Note: the PDK is modified. The flow below ran on ASAP7 with modified .lib files, in which the cells' delays, pin capacitances and power were randomly rescaled. The results are therefore not those of the original ASAP7. The other PDK files (.lef, .gds, wire RC) are unchanged.

<file path="src/rtl/rs_enc_sequencer.sv">
// Frame sequencer for a systematic RS encoder: streams K message symbols through,
// then drains N-K parity symbols from the LFSR, with full output backpressure.
module rs_enc_sequencer #(
  parameter int SYM_W = 8,
  parameter int N     = 15,
  parameter int K     = 11,
  parameter int CNT_W = 4
) (
  input  logic             clk,
  input  logic             rst,
  input  logic             in_valid,
  input  logic [SYM_W-1:0] in_data,
  output logic             in_ready,
  output logic             enc_en,
  output logic             enc_first,
  output logic [SYM_W-1:0] enc_din,
  output logic             enc_shift,
  input  logic [SYM_W-1:0] enc_par,
  output logic             out_valid,
  output logic [SYM_W-1:0] out_data,
  output logic             out_sop,
  output logic             out_eop,
  input  logic             out_ready,
  output logic             busy,
  output logic [15:0]      cw_count
);

  typedef enum logic [1:0] {IDLE = 2'd0, MSG = 2'd1, PAR = 2'd2} state_t;

  localparam logic [CNT_W-1:0] MSG_LAST = CNT_W'(K - 1);
  localparam logic [CNT_W-1:0] PAR_LAST = CNT_W'(N - K - 1);
  localparam bit               ONE_MSG  = (K == 1);

  state_t             state_q, state_d;
  logic [CNT_W-1:0]   cnt_q, cnt_d;
  logic               out_valid_q, out_valid_d;
  logic [SYM_W-1:0]   out_data_q, out_data_d;
  logic               out_sop_q, out_sop_d;
  logic               out_eop_q, out_eop_d;
  logic [15:0]        cw_count_q, cw_count_d;
  logic               stall_s;
  logic               acc_s;

  // Handshake and LFSR controls are combinational so the LFSR never moves while stalled
  assign stall_s   = out_valid_q & ~out_ready;
  assign in_ready  = ~stall_s & ((state_q == IDLE) | (state_q == MSG));
  assign acc_s     = in_valid & in_ready;
  assign enc_en    = acc_s;
  assign enc_din   = in_data;
  assign enc_first = acc_s & (state_q == IDLE);
  assign enc_shift = (state_q == PAR) & ~stall_s;
  assign busy      = (state_q != IDLE);

  assign out_valid = out_valid_q;
  assign out_data  = out_data_q;
  assign out_sop   = out_sop_q;
  assign out_eop   = out_eop_q;
  assign cw_count  = cw_count_q;

  // Next-state, counter and output-register load decisions
  always_comb begin
    state_d     = state_q;
    cnt_d       = cnt_q;
    out_valid_d = out_valid_q;
    out_data_d  = out_data_q;
    out_sop_d   = out_sop_q;
    out_eop_d   = out_eop_q;
    cw_count_d  = cw_count_q;
    case (state_q)
      IDLE: begin
        if (acc_s) begin
          out_data_d  = in_data;
          out_sop_d   = 1'b1;
          out_eop_d   = 1'b0;
          out_valid_d = 1'b1;
          // K==1 skips MSG; the counter then indexes parity from zero
          if (ONE_MSG) begin
            cnt_d   = {CNT_W{1'b0}};
            state_d = PAR;
          end else begin
            cnt_d   = CNT_W'(1);
            state_d = MSG;
          end
        end else if (!stall_s) begin
          out_valid_d = 1'b0;
        end else begin
          out_valid_d = out_valid_q;
        end
      end
      MSG: begin
        if (acc_s) begin
          out_data_d  = in_data;
          out_sop_d   = 1'b0;
          out_eop_d   = 1'b0;
          out_valid_d = 1'b1;
          if (cnt_q == MSG_LAST) begin
            cnt_d   = {CNT_W{1'b0}};
            state_d = PAR;
          end else begin
            cnt_d = cnt_q + CNT_W'(1);
          end
        end else if (!stall_s) begin
          out_valid_d = 1'b0;
        end else begin
          out_valid_d = out_valid_q;
        end
      end
      PAR: begin
        if (!stall_s) begin
          out_data_d  = enc_par;
          out_sop_d   = 1'b0;
          out_eop_d   = (cnt_q == PAR_LAST);
          out_valid_d = 1'b1;
          if (cnt_q == PAR_LAST) begin
            cnt_d      = {CNT_W{1'b0}};
            cw_count_d = cw_count_q + 16'd1;
            state_d    = IDLE;
          end else begin
            cnt_d = cnt_q + CNT_W'(1);
          end
        end else begin
          cnt_d = cnt_q;
        end
      end
      default: begin
        state_d = IDLE;
        cnt_d   = {CNT_W{1'b0}};
      end
    endcase
  end

  // State, counter and output registers with synchronous reset
  always_ff @(posedge clk) begin
    if (rst) begin
      state_q     <= IDLE;
      cnt_q       <= {CNT_W{1'b0}};
      out_valid_q <= 1'b0;
      out_data_q  <= {SYM_W{1'b0}};
      out_sop_q   <= 1'b0;
      out_eop_q   <= 1'b0;
      cw_count_q  <= 16'd0;
    end else begin
      state_q     <= state_d;
      cnt_q       <= cnt_d;
      out_valid_q <= out_valid_d;
      out_data_q  <= out_data_d;
      out_sop_q   <= out_sop_d;
      out_eop_q   <= out_eop_d;
      cw_count_q  <= cw_count_d;
    end
  end

endmodule

</file>
<file path="config.mk">
export PLATFORM = asap7
export DESIGN_NAME = rs_enc_sequencer
export DESIGN_NICKNAME = d
export VERILOG_FILES = /design/src/rtl/rs_enc_sequencer.sv
export SDC_FILE = /design/constraint.sdc
export NUM_CORES = 1
export LEC_CHECK = 0
export ABC_AREA = 1
export BC_NLDM_LIB_FILES = /design/modified/asap7sc7p5t_AO_RVT_FF_nldm_211120.lib /design/modified/asap7sc7p5t_INVBUF_RVT_FF_nldm_220122.lib /design/modified/asap7sc7p5t_OA_RVT_FF_nldm_211120.lib /design/modified/asap7sc7p5t_SIMPLE_RVT_FF_nldm_211120.lib /design/modified/asap7sc7p5t_SEQ_RVT_FF_nldm_220123.lib
export BUFFER_PORTS_ARGS = -buffer_cell BUFx3_ASAP7_75t_R
export CAP_MARGIN = 20
export CELL_PAD_IN_SITES_DETAIL_PLACEMENT = 1
export CELL_PAD_IN_SITES_GLOBAL_PLACEMENT = 2
export CORE_MARGIN = 3
export CORE_UTILIZATION = 34
export CORNER = BC
export CTS_BUF_LIST = BUFx4_ASAP7_75t_R
export DETAILED_ROUTE_END_ITERATION = 16
export GPL_TIMING_DRIVEN = 0
export PLACE_DENSITY = 0.85
export SETUP_SLACK_MARGIN = 15.0
export SLEW_MARGIN = 20
export SYNTH_ARGS = -nofsm -noshare
export SYNTH_HDL_FRONTEND = slang
export SYNTH_SLANG_ARGS = --single-unit
</file>
<file path="constraint.sdc">
# times in ps, capacitances in fF
create_clock -name clk -period 290 [get_ports clk]
set_input_delay 43.5 -clock clk [delete_from_list [all_inputs] [get_ports clk]]
set_output_delay 43.5 -clock clk [all_outputs]
set_load 10 [all_outputs]
</file>
<file path="asap7_excerpts/config.mk">
# Excerpt of asap7/config.mk
# A value set with ?= is a default, which the design's own settings replace.
export DONT_USE_CELLS          = *x1p*_ASAP7* *xp*_ASAP7*
export DONT_USE_CELLS          += SDF* ICG*
export MIN_ROUTING_LAYER       ?= M2
export MIN_CLK_ROUTING_LAYER   ?= M4
export MAX_ROUTING_LAYER       ?= M7
</file>
<file path="asap7_excerpts/tech.lef">
# Excerpt of asap7/lef/asap7_tech_1x_201209.lef
LAYER M2
  TYPE ROUTING ;
  DIRECTION HORIZONTAL ;
  WIDTH 0.018 ;
  PITCH 0.045 0.036 ;
END M2
LAYER M3
  TYPE ROUTING ;
  DIRECTION VERTICAL ;
  PITCH 0.036 ;
  WIDTH 0.018 ;
END M3
LAYER M4
  TYPE ROUTING ;
  DIRECTION HORIZONTAL ;
  PITCH 0.048 ;
  WIDTH 0.024 ;
END M4
LAYER M5
  TYPE ROUTING ;
  DIRECTION VERTICAL ;
  PITCH 0.048 ;
  WIDTH 0.024 ;
END M5
LAYER M6
  TYPE ROUTING ;
  DIRECTION HORIZONTAL ;
  PITCH 0.064 ;
  WIDTH 0.032 ;
END M6
LAYER M7
  TYPE ROUTING ;
  DIRECTION VERTICAL ;
  PITCH 0.064 ;
  WIDTH 0.032 ;
  TYPE ROUTING ;
  DIRECTION VERTICAL ;
END M7
# Excerpt of asap7/lef/asap7sc7p5t_28_R_1x_220121a.lef
SITE asap7sc7p5t
  CLASS CORE ;
  SIZE 0.054 BY 0.270 ;
END asap7sc7p5t
</file>
<file path="asap7_excerpts/setRC.tcl">
# Excerpt of asap7/setRC.tcl
# kohm/um and fF/um, for estimates until the routed wires are extracted.
set_layer_rc -layer M2 -resistance 4.62311E-02 -capacitance 1.84542E-01
set_layer_rc -layer M3 -resistance 3.63251E-02 -capacitance 1.53955E-01
set_layer_rc -layer M4 -resistance 2.03083E-02 -capacitance 1.89434E-01
set_layer_rc -layer M5 -resistance 1.93005E-02 -capacitance 1.71593E-01
set_layer_rc -layer M6 -resistance 1.18619E-02 -capacitance 1.76146E-01
set_layer_rc -layer M7 -resistance 1.25311E-02 -capacitance 1.47030E-01
set_wire_rc -signal -resistance 3.23151E-02 -capacitance 1.73323E-01
set_wire_rc -clock -resistance 5.13971E-02 -capacitance 1.44549E-01
</file>
<file path="asap7_excerpts/modified/cells.lib">
/* modified .lib: these are not the original PDK's values */
/* Excerpt of the modified library that the flow read. It holds, for a selection of cell families,
   the type with the most instances after synthesis of run 1. It also covers part of the worst setup
   path after layout of run 1. Delay tables are given for some arcs of that path, cut to the rows
   and columns near its slews and loads. The other tables are samples, cut to their first index
   points. All files have the units and conditions of the first. Other cells, attributes and tables
   are omitted. */
/* /design/modified/asap7sc7p5t_AO_RVT_FF_nldm_211120.lib (modified) */
library (asap7sc7p5t_AO_RVT_FF_nldm_211120) {
  delay_model : table_lookup;
  capacitive_load_unit (1,ff);
  leakage_power_unit : "1pW";
  time_unit : "1ps";
  voltage_unit : "1V";
  nom_voltage : 0.77;
  lu_table_template (delay_template_7x7_x1) {
    variable_1 : input_net_transition;
    variable_2 : total_output_net_capacitance;
  }
  cell (AOI21x1_ASAP7_75t_R) {
    area : 0.11664;
    leakage_power () {
      value : 172.088;
    }
    pin (Y) {
      direction : output;
      function : "(!A1 * !B) + (!A2 * !B)";
      timing () {
        related_pin : "A1";
        timing_sense : negative_unate;
        timing_type : combinational;
        cell_rise (delay_template_7x7_x1) {
          index_1 ("5, 10, 20");
          index_2 ("0.36, 0.72");
          values ( \
            "9.13125, 10.7167", \
            "10.5698, 12.3323", \
            "12.5379, 14.5674" \
          );
        }
      }
    }
    pin (A1) {
      direction : input;
      capacitance : 0.954638;
    }
    pin (A2) {
      direction : input;
      capacitance : 0.839123;
    }
    pin (B) {
      direction : input;
      capacitance : 0.956047;
    }
  }
}
/* /design/modified/asap7sc7p5t_INVBUF_RVT_FF_nldm_220122.lib (modified) */
library (asap7sc7p5t_INVBUF_RVT_FF_nldm_211120) {
  lu_table_template (delay_template_7x7_x1) {
    variable_1 : input_net_transition;
    variable_2 : total_output_net_capacitance;
  }
  cell (BUFx2_ASAP7_75t_R) {
    area : 0.0729;
    leakage_power () {
      value : 107.853;
    }
    pin (Y) {
      direction : output;
      function : "A";
    }
    pin (A) {
      direction : input;
      capacitance : 0.513567;
    }
  }
  cell (BUFx3_ASAP7_75t_R) {
    area : 0.08748;
    pin (Y) {
      direction : output;
      function : "A";
      timing () {
        related_pin : "A";
        timing_sense : positive_unate;
        timing_type : combinational;
        cell_rise (delay_template_7x7_x1) {
          index_1 ("10, 20");
          index_2 ("2.88, 5.76, 11.52");
          values ( \
            "12.7087, 15.1914, 19.7555", \
            "15.0457, 17.5392, 22.0663" \
          );
        }
      }
    }
    pin (A) {
      direction : input;
      capacitance : 0.617227;
    }
  }
  cell (INVx1_ASAP7_75t_R) {
    area : 0.04374;
    leakage_power () {
      value : 45.0104;
    }
    pin (Y) {
      direction : output;
      function : "!A";
      timing () {
        related_pin : "A";
        timing_sense : negative_unate;
        timing_type : combinational;
        cell_rise (delay_template_7x7_x1) {
          index_1 ("5, 10");
          index_2 ("0.72, 1.44");
          values ( \
            "7.72209, 10.6583", \
            "9.9196, 13.1586" \
          );
        }
      }
    }
    pin (A) {
      direction : input;
      capacitance : 0.594833;
    }
  }
}
/* /design/modified/asap7sc7p5t_OA_RVT_FF_nldm_211120.lib (modified) */
library (asap7sc7p5t_OA_RVT_FF_nldm_211120) {
  lu_table_template (delay_template_7x7_x1) {
    variable_1 : input_net_transition;
    variable_2 : total_output_net_capacitance;
  }
  cell (OAI21x1_ASAP7_75t_R) {
    area : 0.11664;
    leakage_power () {
      value : 153.845;
    }
    pin (Y) {
      direction : output;
      function : "(!A1 * !A2) + (!B)";
      timing () {
        related_pin : "A1";
        timing_sense : negative_unate;
        timing_type : combinational;
        cell_rise (delay_template_7x7_x1) {
          index_1 ("5, 10");
          index_2 ("0.72, 1.44, 2.88");
          values ( \
            "9.91133, 12.4021, 17.2211", \
            "11.8684, 14.32, 19.1538" \
          );
        }
      }
    }
    pin (A1) {
      direction : input;
      capacitance : 1.04094;
    }
    pin (A2) {
      direction : input;
      capacitance : 0.906293;
    }
    pin (B) {
      direction : input;
      capacitance : 1.15827;
    }
  }
}
/* /design/modified/asap7sc7p5t_SIMPLE_RVT_FF_nldm_211120.lib (modified) */
library (asap7sc7p5t_SIMPLE_RVT_FF_nldm_250407) {
  lu_table_template (delay_template_7x7) {
    variable_1 : input_net_transition;
    variable_2 : total_output_net_capacitance;
  }
  power_lut_template (power_template_7x7) {
    variable_1 : input_transition_time;
    variable_2 : total_output_net_capacitance;
  }
  cell (AND2x2_ASAP7_75t_R) {
    area : 0.08748;
    cell_leakage_power : 102.356;
    leakage_power () {
      value : 102.356;
    }
    pin (Y) {
      direction : output;
      function : "(A * B)";
      timing () {
        related_pin : "A";
        timing_sense : positive_unate;
        timing_type : combinational;
        cell_rise (delay_template_7x7) {
          index_1 ("5, 10");
          index_2 ("1.44, 2.88, 5.76");
          values ( \
            "15.2462, 17.8568, 22.3601", \
            "16.2638, 18.8719, 23.3693" \
          );
        }
      }
    }
    pin (A) {
      direction : input;
      capacitance : 0.41849;
    }
    pin (B) {
      direction : input;
      capacitance : 0.426988;
    }
  }
  cell (NAND2x1_ASAP7_75t_R) {
    area : 0.08748;
    cell_leakage_power : 92.0087;
    leakage_power () {
      value : 92.0087;
    }
    pin (Y) {
      direction : output;
      function : "(!A) + (!B)";
      internal_power () {
        related_pin : "B";
        rise_power (power_template_7x7) {
          index_1 ("5, 10, 20");
          index_2 ("0.72, 1.44");
          values ( \
            "0.349639, 0.382269", \
            "0.318892, 0.347201", \
            "0.308021, 0.324957" \
          );
        }
      }
    }
    pin (A) {
      direction : input;
      capacitance : 0.820025;
    }
    pin (B) {
      direction : input;
      capacitance : 0.821218;
    }
  }
  cell (NAND2x2_ASAP7_75t_R) {
    area : 0.1458;
    pin (Y) {
      direction : output;
      function : "(!A) + (!B)";
      timing () {
        related_pin : "B";
        timing_sense : negative_unate;
        timing_type : combinational;
        cell_fall (delay_template_7x7) {
          index_1 ("10, 20, 40");
          index_2 ("2.88, 5.76");
          values ( \
            "7.77836, 10.6625", \
            "9.60241, 13.2849", \
            "11.809, 16.7011" \
          );
        }
      }
    }
    pin (A) {
      direction : input;
      capacitance : 1.59531;
    }
    pin (B) {
      direction : input;
      capacitance : 1.68854;
    }
  }
  cell (NOR2x1_ASAP7_75t_R) {
    area : 0.08748;
    cell_leakage_power : 79.3601;
    leakage_power () {
      value : 79.3601;
    }
    pin (Y) {
      direction : output;
      function : "(!A * !B)";
      timing () {
        related_pin : "B";
        timing_sense : negative_unate;
        timing_type : combinational;
        cell_rise (delay_template_7x7) {
          index_1 ("10, 20");
          index_2 ("0.72, 1.44");
          values ( \
            "9.48247, 12.1648", \
            "11.7632, 15.3542" \
          );
        }
      }
      internal_power () {
        related_pin : "B";
        rise_power (power_template_7x7) {
          index_1 ("5, 10, 20");
          index_2 ("0.72, 1.44");
          values ( \
            "0.996549, 1.01958", \
            "0.970943, 0.990042", \
            "0.966418, 0.976109" \
          );
        }
      }
    }
    pin (A) {
      direction : input;
      capacitance : 0.827974;
    }
    pin (B) {
      direction : input;
      capacitance : 0.839184;
    }
  }
  cell (NOR2x2_ASAP7_75t_R) {
    area : 0.1458;
    pin (Y) {
      direction : output;
      function : "(!A * !B)";
      timing () {
        related_pin : "A";
        timing_sense : negative_unate;
        timing_type : combinational;
        cell_fall (delay_template_7x7) {
          index_1 ("40, 80, 160");
          index_2 ("1.44, 2.88, 5.76, 11.52");
          values ( \
            "17.773, 21.683, 28.1571, 38.6879", \
            "23.1382, 28.1887, 36.7079, 50.5178", \
            "30.5333, 37.0118, 48.1033, 66.3755" \
          );
        }
      }
      timing () {
        related_pin : "B";
        timing_sense : negative_unate;
        timing_type : combinational;
        cell_rise (delay_template_7x7) {
          index_1 ("20, 40");
          index_2 ("1.44, 2.88, 5.76, 11.52");
          values ( \
            "11.9422, 15.5291, 21.3366, 31.0632", \
            "15.0186, 19.6684, 27.2706, 39.1033" \
          );
        }
      }
    }
    pin (A) {
      direction : input;
      capacitance : 1.60232;
    }
    pin (B) {
      direction : input;
      capacitance : 1.6922;
    }
  }
  cell (OR4x1_ASAP7_75t_R) {
    area : 0.10206;
    cell_leakage_power : 83.3139;
    leakage_power () {
      value : 83.3139;
    }
    pin (Y) {
      direction : output;
      function : "(A) + (B) + (C) + (D)";
      timing () {
        related_pin : "A";
        timing_sense : positive_unate;
        timing_type : combinational;
        cell_rise (delay_template_7x7) {
          index_1 ("5, 10");
          index_2 ("0.72, 1.44, 2.88");
          values ( \
            "10.4719, 12.634, 16.689", \
            "11.9681, 14.1329, 18.1997" \
          );
        }
      }
    }
    pin (A) {
      direction : input;
      capacitance : 0.505836;
    }
    pin (B) {
      direction : input;
      capacitance : 0.472507;
    }
    pin (C) {
      direction : input;
      capacitance : 0.471497;
    }
    pin (D) {
      direction : input;
      capacitance : 0.485441;
    }
  }
  cell (XOR2x2_ASAP7_75t_R) {
    area : 0.16038;
    cell_leakage_power : 193.996;
    leakage_power () {
      value : 193.996;
    }
    pin (Y) {
      direction : output;
      function : "(A * !B) + (!A * B)";
      timing () {
        related_pin : "A";
        timing_sense : non_unate;
        timing_type : combinational;
        cell_rise (delay_template_7x7) {
          index_1 ("5, 10");
          index_2 ("1.44, 2.88, 5.76");
          values ( \
            "21.5932, 24.0099, 28.1238", \
            "22.9649, 25.3854, 29.4984" \
          );
        }
      }
    }
    pin (A) {
      direction : input;
      capacitance : 0.975909;
    }
    pin (B) {
      direction : input;
      capacitance : 1.06011;
    }
  }
}
/* /design/modified/asap7sc7p5t_SEQ_RVT_FF_nldm_220123.lib (modified) */
library (asap7sc7p5t_SEQ_RVT_FF_nldm_220123) {
  lu_table_template (delay_template_7x7) {
    variable_1 : input_net_transition;
    variable_2 : total_output_net_capacitance;
  }
  power_lut_template (passive_power_template_7x1) {
    variable_1 : input_transition_time;
  }
  cell (DFFHQNx1_ASAP7_75t_R) {
    area : 0.2916;
    leakage_power () {
      value : 295.368;
    }
    pin (QN) {
      direction : output;
      function : "IQN";
      timing () {
        related_pin : "CLK";
        timing_sense : non_unate;
        timing_type : rising_edge;
        cell_rise (delay_template_7x7) {
          index_1 ("10, 20, 40");
          index_2 ("2.88, 5.76");
          values ( \
            "66.9897, 80.8781", \
            "70.9395, 84.799", \
            "76.5787, 90.4365" \
          );
        }
      }
    }
    pin (CLK) {
      direction : input;
      capacitance : 0.595091;
      internal_power () {
        when : "(!D * !QN)";
        fall_power (passive_power_template_7x1) {
          index_1 ("5, 10");
          values ( \
            "0.751836, 0.745767" \
          );
        }
      }
    }
    pin (D) {
      direction : input;
      capacitance : 0.708339;
    }
    ff (IQN,IQNN) {
      clocked_on : "CLK";
      next_state : "!D";
    }
  }
}
</file>
The following results are with the modified .lib, not the original.
* After elaboration in Yosys (flattened, before gate mapping)
Index checks and enable logic that the tools add are counted.
Storage, ports and cells: flip-flop bits (word level) 33, bits in latches 0, RAM bits 0, bits in read-only memories 0, input port bits 20, output and inout port bits 40, logic and storage cells 63, memories kept 0
Operators by class: add/sub/neg operators 2, $mul 0, divide/modulo/power cells 0, $lt $le $gt $ge 0, eq/ne operators 11, shift operators 0, muxes and demuxes 24, bitwise gates (word level) 8, reductions and logical operators 11
Operators by type and width (number):
- $mux 4 | 5
- $add 16x1->16 const B | 1
- $mux 8 | 2
- $pmux 8 s2 | 1
- $pmux 4 s3 | 1
- $reduce_and 3->1 | 4
- $mux 2 | 5
- $mux 1 | 6
- $ne 2x1->1 const B | 3
- $ne 2x2->1 const B | 3
- $pmux 2 s3 | 1
- $and 1x1->1 | 5
- $reduce_and 5->1 | 1
- $add 4x1->4 const B | 1
- $eq 4x2->1 const B | 1
- $eq 4x4->1 const B | 1
- $pmux 1 s2 | 2
- $reduce_and 4->1 | 1
- $reduce_bool 2->1 | 2
- $ne 3x2->1 const B | 1
- $pmux 1 s3 | 1
- $reduce_bool 3->1 | 1
- $eq 2x1->1 const B | 1
- $eq 2x2->1 const B | 1
- other kinds (4) | 5

* Logic depth before layout (Yosys ltp)
Gate-level depths: netlist of run 1.
depth in word-level cells 7, mapped depth 9, depth with buffers taken out 9

* Least setup slack after synthesis of run 1
No wires, ideal clock.
path kind flip-flop to flip-flop, from register state_q[0], to register cw_count_q[13], in the netlist cw_count[13], setup time 22.7 ps, data arrival time 221.1 ps, required time 267.3 ps, slack 46.1 ps, cell stages (with the launch flop) 8, buffers on the path 0, clock period less this slack 243.9 ps, path through DFFHQNx1 > NAND2x2 > NOR2x2 > NAND2x2 > NOR2x2 > NAND3x1 > AND2x2 > AND2x4
On the way: cells in the longest elaborated chain, start to end 2
RTL lines:
- from (decl) | RTL line 34 | state_t state_q, state_d;
- from (signal assigned) | RTL line 143 | state_q <= state_d;
- $eq 2x2->1 | RTL line 69 | case (state_q)
- $reduce_and 3->1 (no source line)
- to (signal assigned) | RTL line 149 | cw_count_q <= cw_count_d;
- to (decl) | RTL line 40 | logic [15:0] cw_count_q, cw_count_d;
Every way passes these cells. A chain may end at the register's enable or synchronous reset.

* Worst setup path in the final report of run 1
from register out_valid_q, in the netlist out_valid, to output port enc_first
On the way: cells in the longest elaborated chain, start to end 5
RTL lines:
- from (decl) | RTL line 36 | logic out_valid_q, out_valid_d;
- from (signal assigned) | RTL line 145 | out_valid_q <= out_valid_d;
- $and 1x1->1 | RTL line 45 | assign stall_s = out_valid_q & ~out_ready;
- $not 1->1 (no source line)
- $and 1x1->1 | RTL line 46 | assign in_ready = ~stall_s & ((state_q == IDLE) | (state_q == MSG));
- $and 1x1->1 | RTL line 47 | assign acc_s = in_valid & in_ready;
- $and 1x1->1 | RTL line 50 | assign enc_first = acc_s & (state_q == IDLE);
- to (decl) | RTL line 15 | output logic enc_first,
Every way passes these cells.

* The excerpt's cells in the synthesized netlist of run 1
Cells by type:
- INVx1 | number 40, total area 1.750 um^2
- DFFHQNx1 | number 33, total area 9.623 um^2
- NAND2x1 | number 33, total area 2.887 um^2
- NOR2x1 | number 25, total area 2.187 um^2
- OAI21x1 | number 18, total area 2.100 um^2
- AND2x2 | number 15, total area 1.312 um^2
- AOI21x1 | number 12, total area 1.400 um^2
- BUFx2 | number 11, total area 0.802 um^2
- NOR2x2 | number 8, total area 1.166 um^2
- NAND2x2 | number 6, total area 0.875 um^2
- OR4x1 | number 3, total area 0.306 um^2
- XOR2x2 | number 2, total area 0.321 um^2
- types not in the excerpt (15) | number 48, total area 5.395 um^2
- total | number 254, total area 30.122 um^2

* Worst setup path after layout of run 1, arc by arc
With extracted wires. A load is pins plus wire; the timer also models wire resistance, so a delay can differ from the table's value at that load.
Start of the path: path kind flip-flop to output port, clock arrival at the launching flip-flop 35.0 ps
Arc by arc:
- DFFHQNx1 | pins CLK to QN, edges rise to rise, input wire delay 0.0 ps, input transition 15.1 ps, fanout 4, output load 3.26 fF, arc delay 70.7 ps
- NOR2x2 | pins A to Y, edges rise to fall, input wire delay 0.2 ps, input transition 43.2 ps, fanout 4, output load 5.47 fF, arc delay 27.9 ps
- NOR2x2 | pins B to Y, edges fall to rise, input wire delay 0.5 ps, input transition 33.0 ps, fanout 3, output load 3.14 fF, arc delay 18.8 ps
- NAND2x2 | pins B to Y, edges rise to fall, input wire delay 0.2 ps, input transition 24.3 ps, fanout 4, output load 4.17 fF, arc delay 11.6 ps
- NOR2x1 | pins B to Y, edges fall to rise, input wire delay 0.6 ps, input transition 16.3 ps, fanout 2, output load 1.33 fF, arc delay 13.7 ps
- BUFx3 | pins A to Y, edges rise to rise, input wire delay 0.1 ps, input transition 17.4 ps, fanout 1, output load 10.55 fF, arc delay 19.8 ps
At the end point: data arrival time 200.8 ps, required time 246.5 ps, slack 45.7 ps

The following results are with the modified .lib, not the original.
==> impl_metrics.env, run 1 <==
export IMPL_initial_utilization_pct=36.2
export IMPL_drt_wl_total_um=720
export IMPL_p_total_uw=846
export IMPL_holdBufCountCts=0
export IMPL_postCtsSetupBuffers=0
export IMPL_status="complete, no violations"
export IMPL_place_port_buffers=58
export IMPL_synth_seq_cells=33
export IMPL_grt_pass1_wl_mm=1.16
export IMPL_multi_input_area_um2=16.8
export IMPL_min_period_ps=244
export IMPL_die_area_um2=238
export IMPL_die_w_um=15.4
export IMPL_cts_reportedPaths_clkPinSlew_ps=15
export IMPL_cpMostUsedCell="NOR2x2"
export IMPL_layout_common_cells="58 x BUFx3, 40 x INVx1, 33 x NAND2x1, 33 x DFFHQNx1, 25 x NOR2x1"
export IMPL_clock_sinks=33
export IMPL_setup_tns_ps=0
export IMPL_layout_commonest_cell="BUFx3"
export IMPL_grt_max_degree=12
export IMPL_path_max_fanout=4
export IMPL_endpoint_kind="output port"
export IMPL_coreArea_um2=83.2
export IMPL_vias_per_cell=5.41
export IMPL_nets=339
export IMPL_cp_slowest_cell="DFFHQNx1"
export IMPL_grt_setup_unrepaired="no"
export IMPL_antennaDiodeCount=0
export IMPL_path_cells="NOR2x2 -> NOR2x2 -> NAND2x2 -> NOR2x1 -> BUFx3"
export IMPL_yosysSeqAreaShare_pct=31.9
export IMPL_synth_area_um2=30.1
export IMPL_gp_congestion=0.512
export IMPL_clk_latency_ps=36
export IMPL_syn_area_per_cell_um2=0.119
export IMPL_worst_setup_path_start_kind="flop"
export IMPL_place_hpwl_um=623
export IMPL_cts_buffers=5
export IMPL_drive_above_1_share_pct=39.4
export IMPL_syn_to_final_growth_pct=25.8
export IMPL_cts_root_buf="BUFx4"
export IMPL_boundaryPins=60
export IMPL_synth_nets=274
export IMPL_setup_viol=0
export IMPL_regArea_um2=9.62
export IMPL_cap_violations=0
export IMPL_htree_levels=2
export IMPL_worst_slew_pin_slew_ps=104
export IMPL_fp_row_count=33
export IMPL_slowest_delay_ps=71
export IMPL_route_detailed_drc=0
export IMPL_die_h_um=15.4
export IMPL_cts_tree="done"
export IMPL_grt_overflow=0
export IMPL_arrival_ps=201
export IMPL_fillers=592
export IMPL_power_density_nw_per_um2=22300
export IMPL_hold_viol=0
export IMPL_ys_types=27
export IMPL_cts_resized=0
export IMPL_slew_viol_final=0
export IMPL_hold_path_class="in -> reg"
export IMPL_drt_iter0_drc=5
export IMPL_track_usage_pct=3.77
export IMPL_worstSetupPathType="reg -> out"
export IMPL_ir_worst_vdd_v=0.00646
export IMPL_wl_per_cell_um=1.87
export IMPL_fmax_mhz=4090
export IMPL_fin_crit_sh_pct=84.2
export IMPL_cts_buffer_depth=2
export IMPL_timing_slew_headroom_pct=67.5
export IMPL_dr_pass1_iters=2
export IMPL_synth_cells=254
export IMPL_cp_required_ps=247
export IMPL_skew_ps=2.23
export IMPL_detail_route_antenna_nets=0
export IMPL_p_leak_uw=0.0354
export IMPL_r2r_slack_ps=48
export IMPL_yosysWarnings=1
export IMPL_grt_pass1_vias=2193
export IMPL_vias=2087
-- sequential cells by signal (all words and copies together) (netlist names) --
name       flops
state_q        2
out_sop        1
out_valid      1
cw_count      16
out_data       8
out_eop        1
cnt_q          4
-- where the power goes --
group	switching, µW	internal (µW)	leakage, µW
registers	25.0	223	0.0106
logic	255	210	0.0242
clock network	70.4	63.9	0.000719
total	350	496	0.0354
-- path summary, 6_finish.rpt --
kind               start            to  cells after the start
max reg2reg   state_q[0]  cw_count[15]                      9
min reg2reg  out_data[3]   out_data[3]                      1
max            out_valid     enc_first                      5
min                  rst      cnt_q[3]                      2
-- metrics by stage --
| stage | area (µm²) | setup WS, ps | utilization, % | std cells | hold slack, ps |
|---|---|---|---|---|---|
| 4_1_cts | 37.9 | 42.9 | 45.5 | 386 | 15.5 |
| 2_1_floorplan | 30.1 | 46.1 | - | 254 | 53.5 |
| 3_3_place_gp | 37.1 | 41.2 | 44.6 | 378 | 55.1 |
| 3_5_place_dp | 37.1 | 40.5 | 44.6 | 378 | 55.8 |
| 5_1_grt | 37.9 | 33.1 | 45.5 | 386 | 15.9 |
| 6_report | 37.9 | 45.7 | 45.5 | 386 | 15.3 |
-- layout make-up --
cell class	count	area share [%]
clock buffers	5	1.35
well taps	66	5.08
multi-input cells	161	44.2
clock inverters	3	0.654
inverters	46	5.85
repair buffers	58	13.4
flip-flops and latches	33	25.4
plain buffers	14	4.04
-- metal layers --
layer / GRT usage [%] / wire, µm / share of wire, % / vias up
M7: 0 / 0 / 0 / -
M1: - / - / - / 905
M5: 2.02 / 57 / 7.9 / 0
M2: 7.57 / 290 / 40 / 1055
M6: 0 / 0 / 0 / 0
M4: 1.96 / 65 / 9.0 / 45
M3: 6.95 / 307 / 43 / 82
-- synth_stat cells, drive strengths merged --
| cell type | number | area [µm²] |
|---|---|---|
| BUF | 14 | 1.53 |
| AOI21 | 12 | 1.40 |
| DFFHQN | 33 | 9.62 |
| INV | 46 | 2.22 |
| AND2 | 16 | 1.46 |
| NAND3 | 8 | 1.28 |
| OA211 | 1 | 0.117 |
| NAND2 | 39 | 3.76 |
| OR4 | 3 | 0.306 |
| OR2 | 1 | 0.117 |
| AND3 | 10 | 0.875 |
| AO21 | 11 | 0.962 |
| OA21 | 6 | 0.612 |
| OAI21 | 18 | 2.10 |
| XOR2 | 2 | 0.321 |
| OR3 | 1 | 0.0875 |
| NOR2 | 33 | 3.35 |
-- worst max-delay path, delay by kind of cell (launching register included) --
| family | cells | cell delay, ps |
|---|---|---|
| and+or+nand+nor | 4 | 72 |
| DFF | 1 | 71 |
| buffers and inverters | 1 | 20 |
-- cells by family (layout without fill, tap and decap cells) --
family | after synthesis | count (layout) | share of synthesized area [%]
AO/OA/AOI/OAI | 48 | 48 | 17.2
XOR/XNOR | 2 | 2 | 1.06
buffers and inverters | 60 | 126 | 12.4
flip-flops | 33 | 33 | 31.9
AND/OR/NAND/NOR | 111 | 111 | 37.3
No activity file was read; power rests on OpenSTA's default activity.
==> run 2, diff against run 1 <==
- CORE_UTILIZATION: 34 -> 31
- PLACE_DENSITY: 0.85 -> 0.82
- clock period: 290 -> 210 ps (I/O delays scaled with it)
The following results are with the modified .lib, not the original.
==> impl_metrics.env, run 2 (synthesis gave the netlist of run 1 again) <==
export IMPL_skew_ps=2.90
export IMPL_nets=407
export IMPL_route_detailed_drc=0
export IMPL_layout_common_cells="96 x BUFx3, 33 x INVx1, 31 x DFFHQNx1"
export IMPL_power_density_nw_per_um2=34500
export IMPL_drt_wl_total_um=865
export IMPL_grt_pass1_vias=2371
export IMPL_detail_route_antenna_nets=0
export IMPL_hold_viol=0
export IMPL_cp_required_ps=179
export IMPL_layout_commonest_cell="BUFx3"
export IMPL_cp_num_buf_inv=1
export IMPL_gp_congestion=0.512
export IMPL_place_hpwl_um=611
export IMPL_die_area_um2=251
export IMPL_slew_viol_final=0
export IMPL_vias_per_cell=5.50
export IMPL_cap_violations=0
export IMPL_htree_levels=2
export IMPL_cts_buffers=5
export IMPL_ir_worst_vdd_v=0.00995
export IMPL_timing_slew_headroom_pct=66.7
export IMPL_syn_to_final_growth_pct=58.3
export IMPL_grt_overflow=0
export IMPL_worst_setup_path_start_kind="flop"
export IMPL_largest_reg_flops=16
export IMPL_status="finished, violations left"
export IMPL_cp_slowest_cell="DFFHQNx1"
export IMPL_drive_above_1_share_pct=57.2
export IMPL_boundaryPins=60
export IMPL_cp_top_family="flip-flops"
export IMPL_die_h_um=15.9
export IMPL_wl_per_cell_um=1.89
export IMPL_dr_pass1_iters=4
export IMPL_grt_setup_unrepaired="yes"
export IMPL_initial_utilization_pct=32.4
export IMPL_place_port_buffers=58
export IMPL_fp_row_count=35
export IMPL_drt_iter0_drc=37
export IMPL_violations="negative setup slack"
export IMPL_min_period_ps=217
export IMPL_worst_slew_pin_slew_ps=106
export IMPL_hold_path_class="in -> reg"
export IMPL_instances_no_fill=458
export IMPL_cts_root_buf="BUFx4"
export IMPL_worst_slack_ps=-6.88
export IMPL_path_max_fanout=4
export IMPL_clk_latency_ps=37
export IMPL_arrival_ps=185
export IMPL_setup_viol=14
export IMPL_dp_cells=382
export IMPL_cts_buffer_depth=2
export IMPL_fin_crit_sh_pct=103
export IMPL_cts_reportedPaths_clkPinSlew_ps=18
export IMPL_clock_sinks=33
export IMPL_holdBufCountCts=0
export IMPL_track_usage_pct=3.95
export IMPL_endpoint_kind="output port"
export IMPL_vias=2521
export IMPL_cts_tree="done"
export IMPL_slowest_delay_ps=67
export IMPL_antennaDiodeCount=0
export IMPL_die_w_um=15.9
export IMPL_path_cells="NOR2x2 -> NOR2x2 -> NAND2x2 -> NOR2x2 -> BUFx6f"
export IMPL_grt_pass1_wl_mm=1.25
export IMPL_worstSetupPathType="reg -> out"
export IMPL_fmax_mhz=4610
export IMPL_grt_max_degree=12
export IMPL_coreArea_um2=92.9
export IMPL_whs_ps=3.52
export IMPL_cpMostUsedCell="NOR2x2"
export IMPL_p_leak_uw=0.0495
[run 2: cell count changes in the layout (fill, tap and decap cells not counted), sizes merged]
cell / before / now
BUF: 77 / 145
[run 2: cell type report]
cell class	instances	area (µm²)
fillers	670	45.2
multi-input cells	161	18.2
repair buffers	126	13.0
flip-flops and latches	33	9.65
inverters	46	2.42
well taps	70	2.04
plain buffers	14	1.60
clock buffers	5	0.510
clock inverters	3	0.248
[run 2: power by group]
group	internal (µW)	switching, µW	total [µW]
combinational	664	460	1120
sequential	309	24.7	334
clock	88.3	101	189
[run 2: timing repair]
item,in CTS,in global routing
setup buffers,40,28
pin swaps,33,31
endpoints found under the hold margin,0,0
resized for setup,42,32
setup endpoints to repair,38,38
[run 2: routing by layer]
metal | vias to the layer above | GRT usage [%] | wire (µm)
M7 | - | 0 | 0
M6 | 0 | 0 | 0
M5 | 0 | 1.81 | 48
M4 | 36 | 1.91 | 72
M3 | 96 | 7.52 | 415
M2 | 1351 | 8.06 | 329
M1 | 1038 | - | -
[run 2: worst register-to-register path, stage by stage, from the launching register on]
cell	delay, ps
DFFHQNx2	74
INVx3	17
NOR2x2	17
NAND2x2	17
NOR2x2	16
NAND3x1	16
NOR2x1	19
NAND2x1	10
NAND2x1	9
NOR2x2	9
[run 2: stage by stage]
stage / power, µW / setup TNS [ps] / cell area, µm² / setup WS, ps / utilization (%)
finish: 1650 / -50.9 / 47.7 / -6.88 / 51.3
global route: 1700 / -192 / 47.7 / -15.0 / 51.3
CTS: 1480 / -10.1 / 43.2 / -6.97 / 46.5
detailed placement: 1010 / -486 / 37.4 / -40.9 / 40.3
global placement: 1010 / -473 / 37.4 / -38.8 / 40.3
floorplan: 871 / -376 / 30.3 / -25.6 / -
[run 2: worst paths after layout]
path                                  start  cells after the start      endpoint  slack, ps
worst max-delay path              out_valid                      5     enc_first         -7
worst min-delay path                    rst                      2     out_valid          4
worst max register to register   state_q[0]                      9  cw_count[15]         -5
worst min register to register  out_data[5]                      1   out_data[5]         55
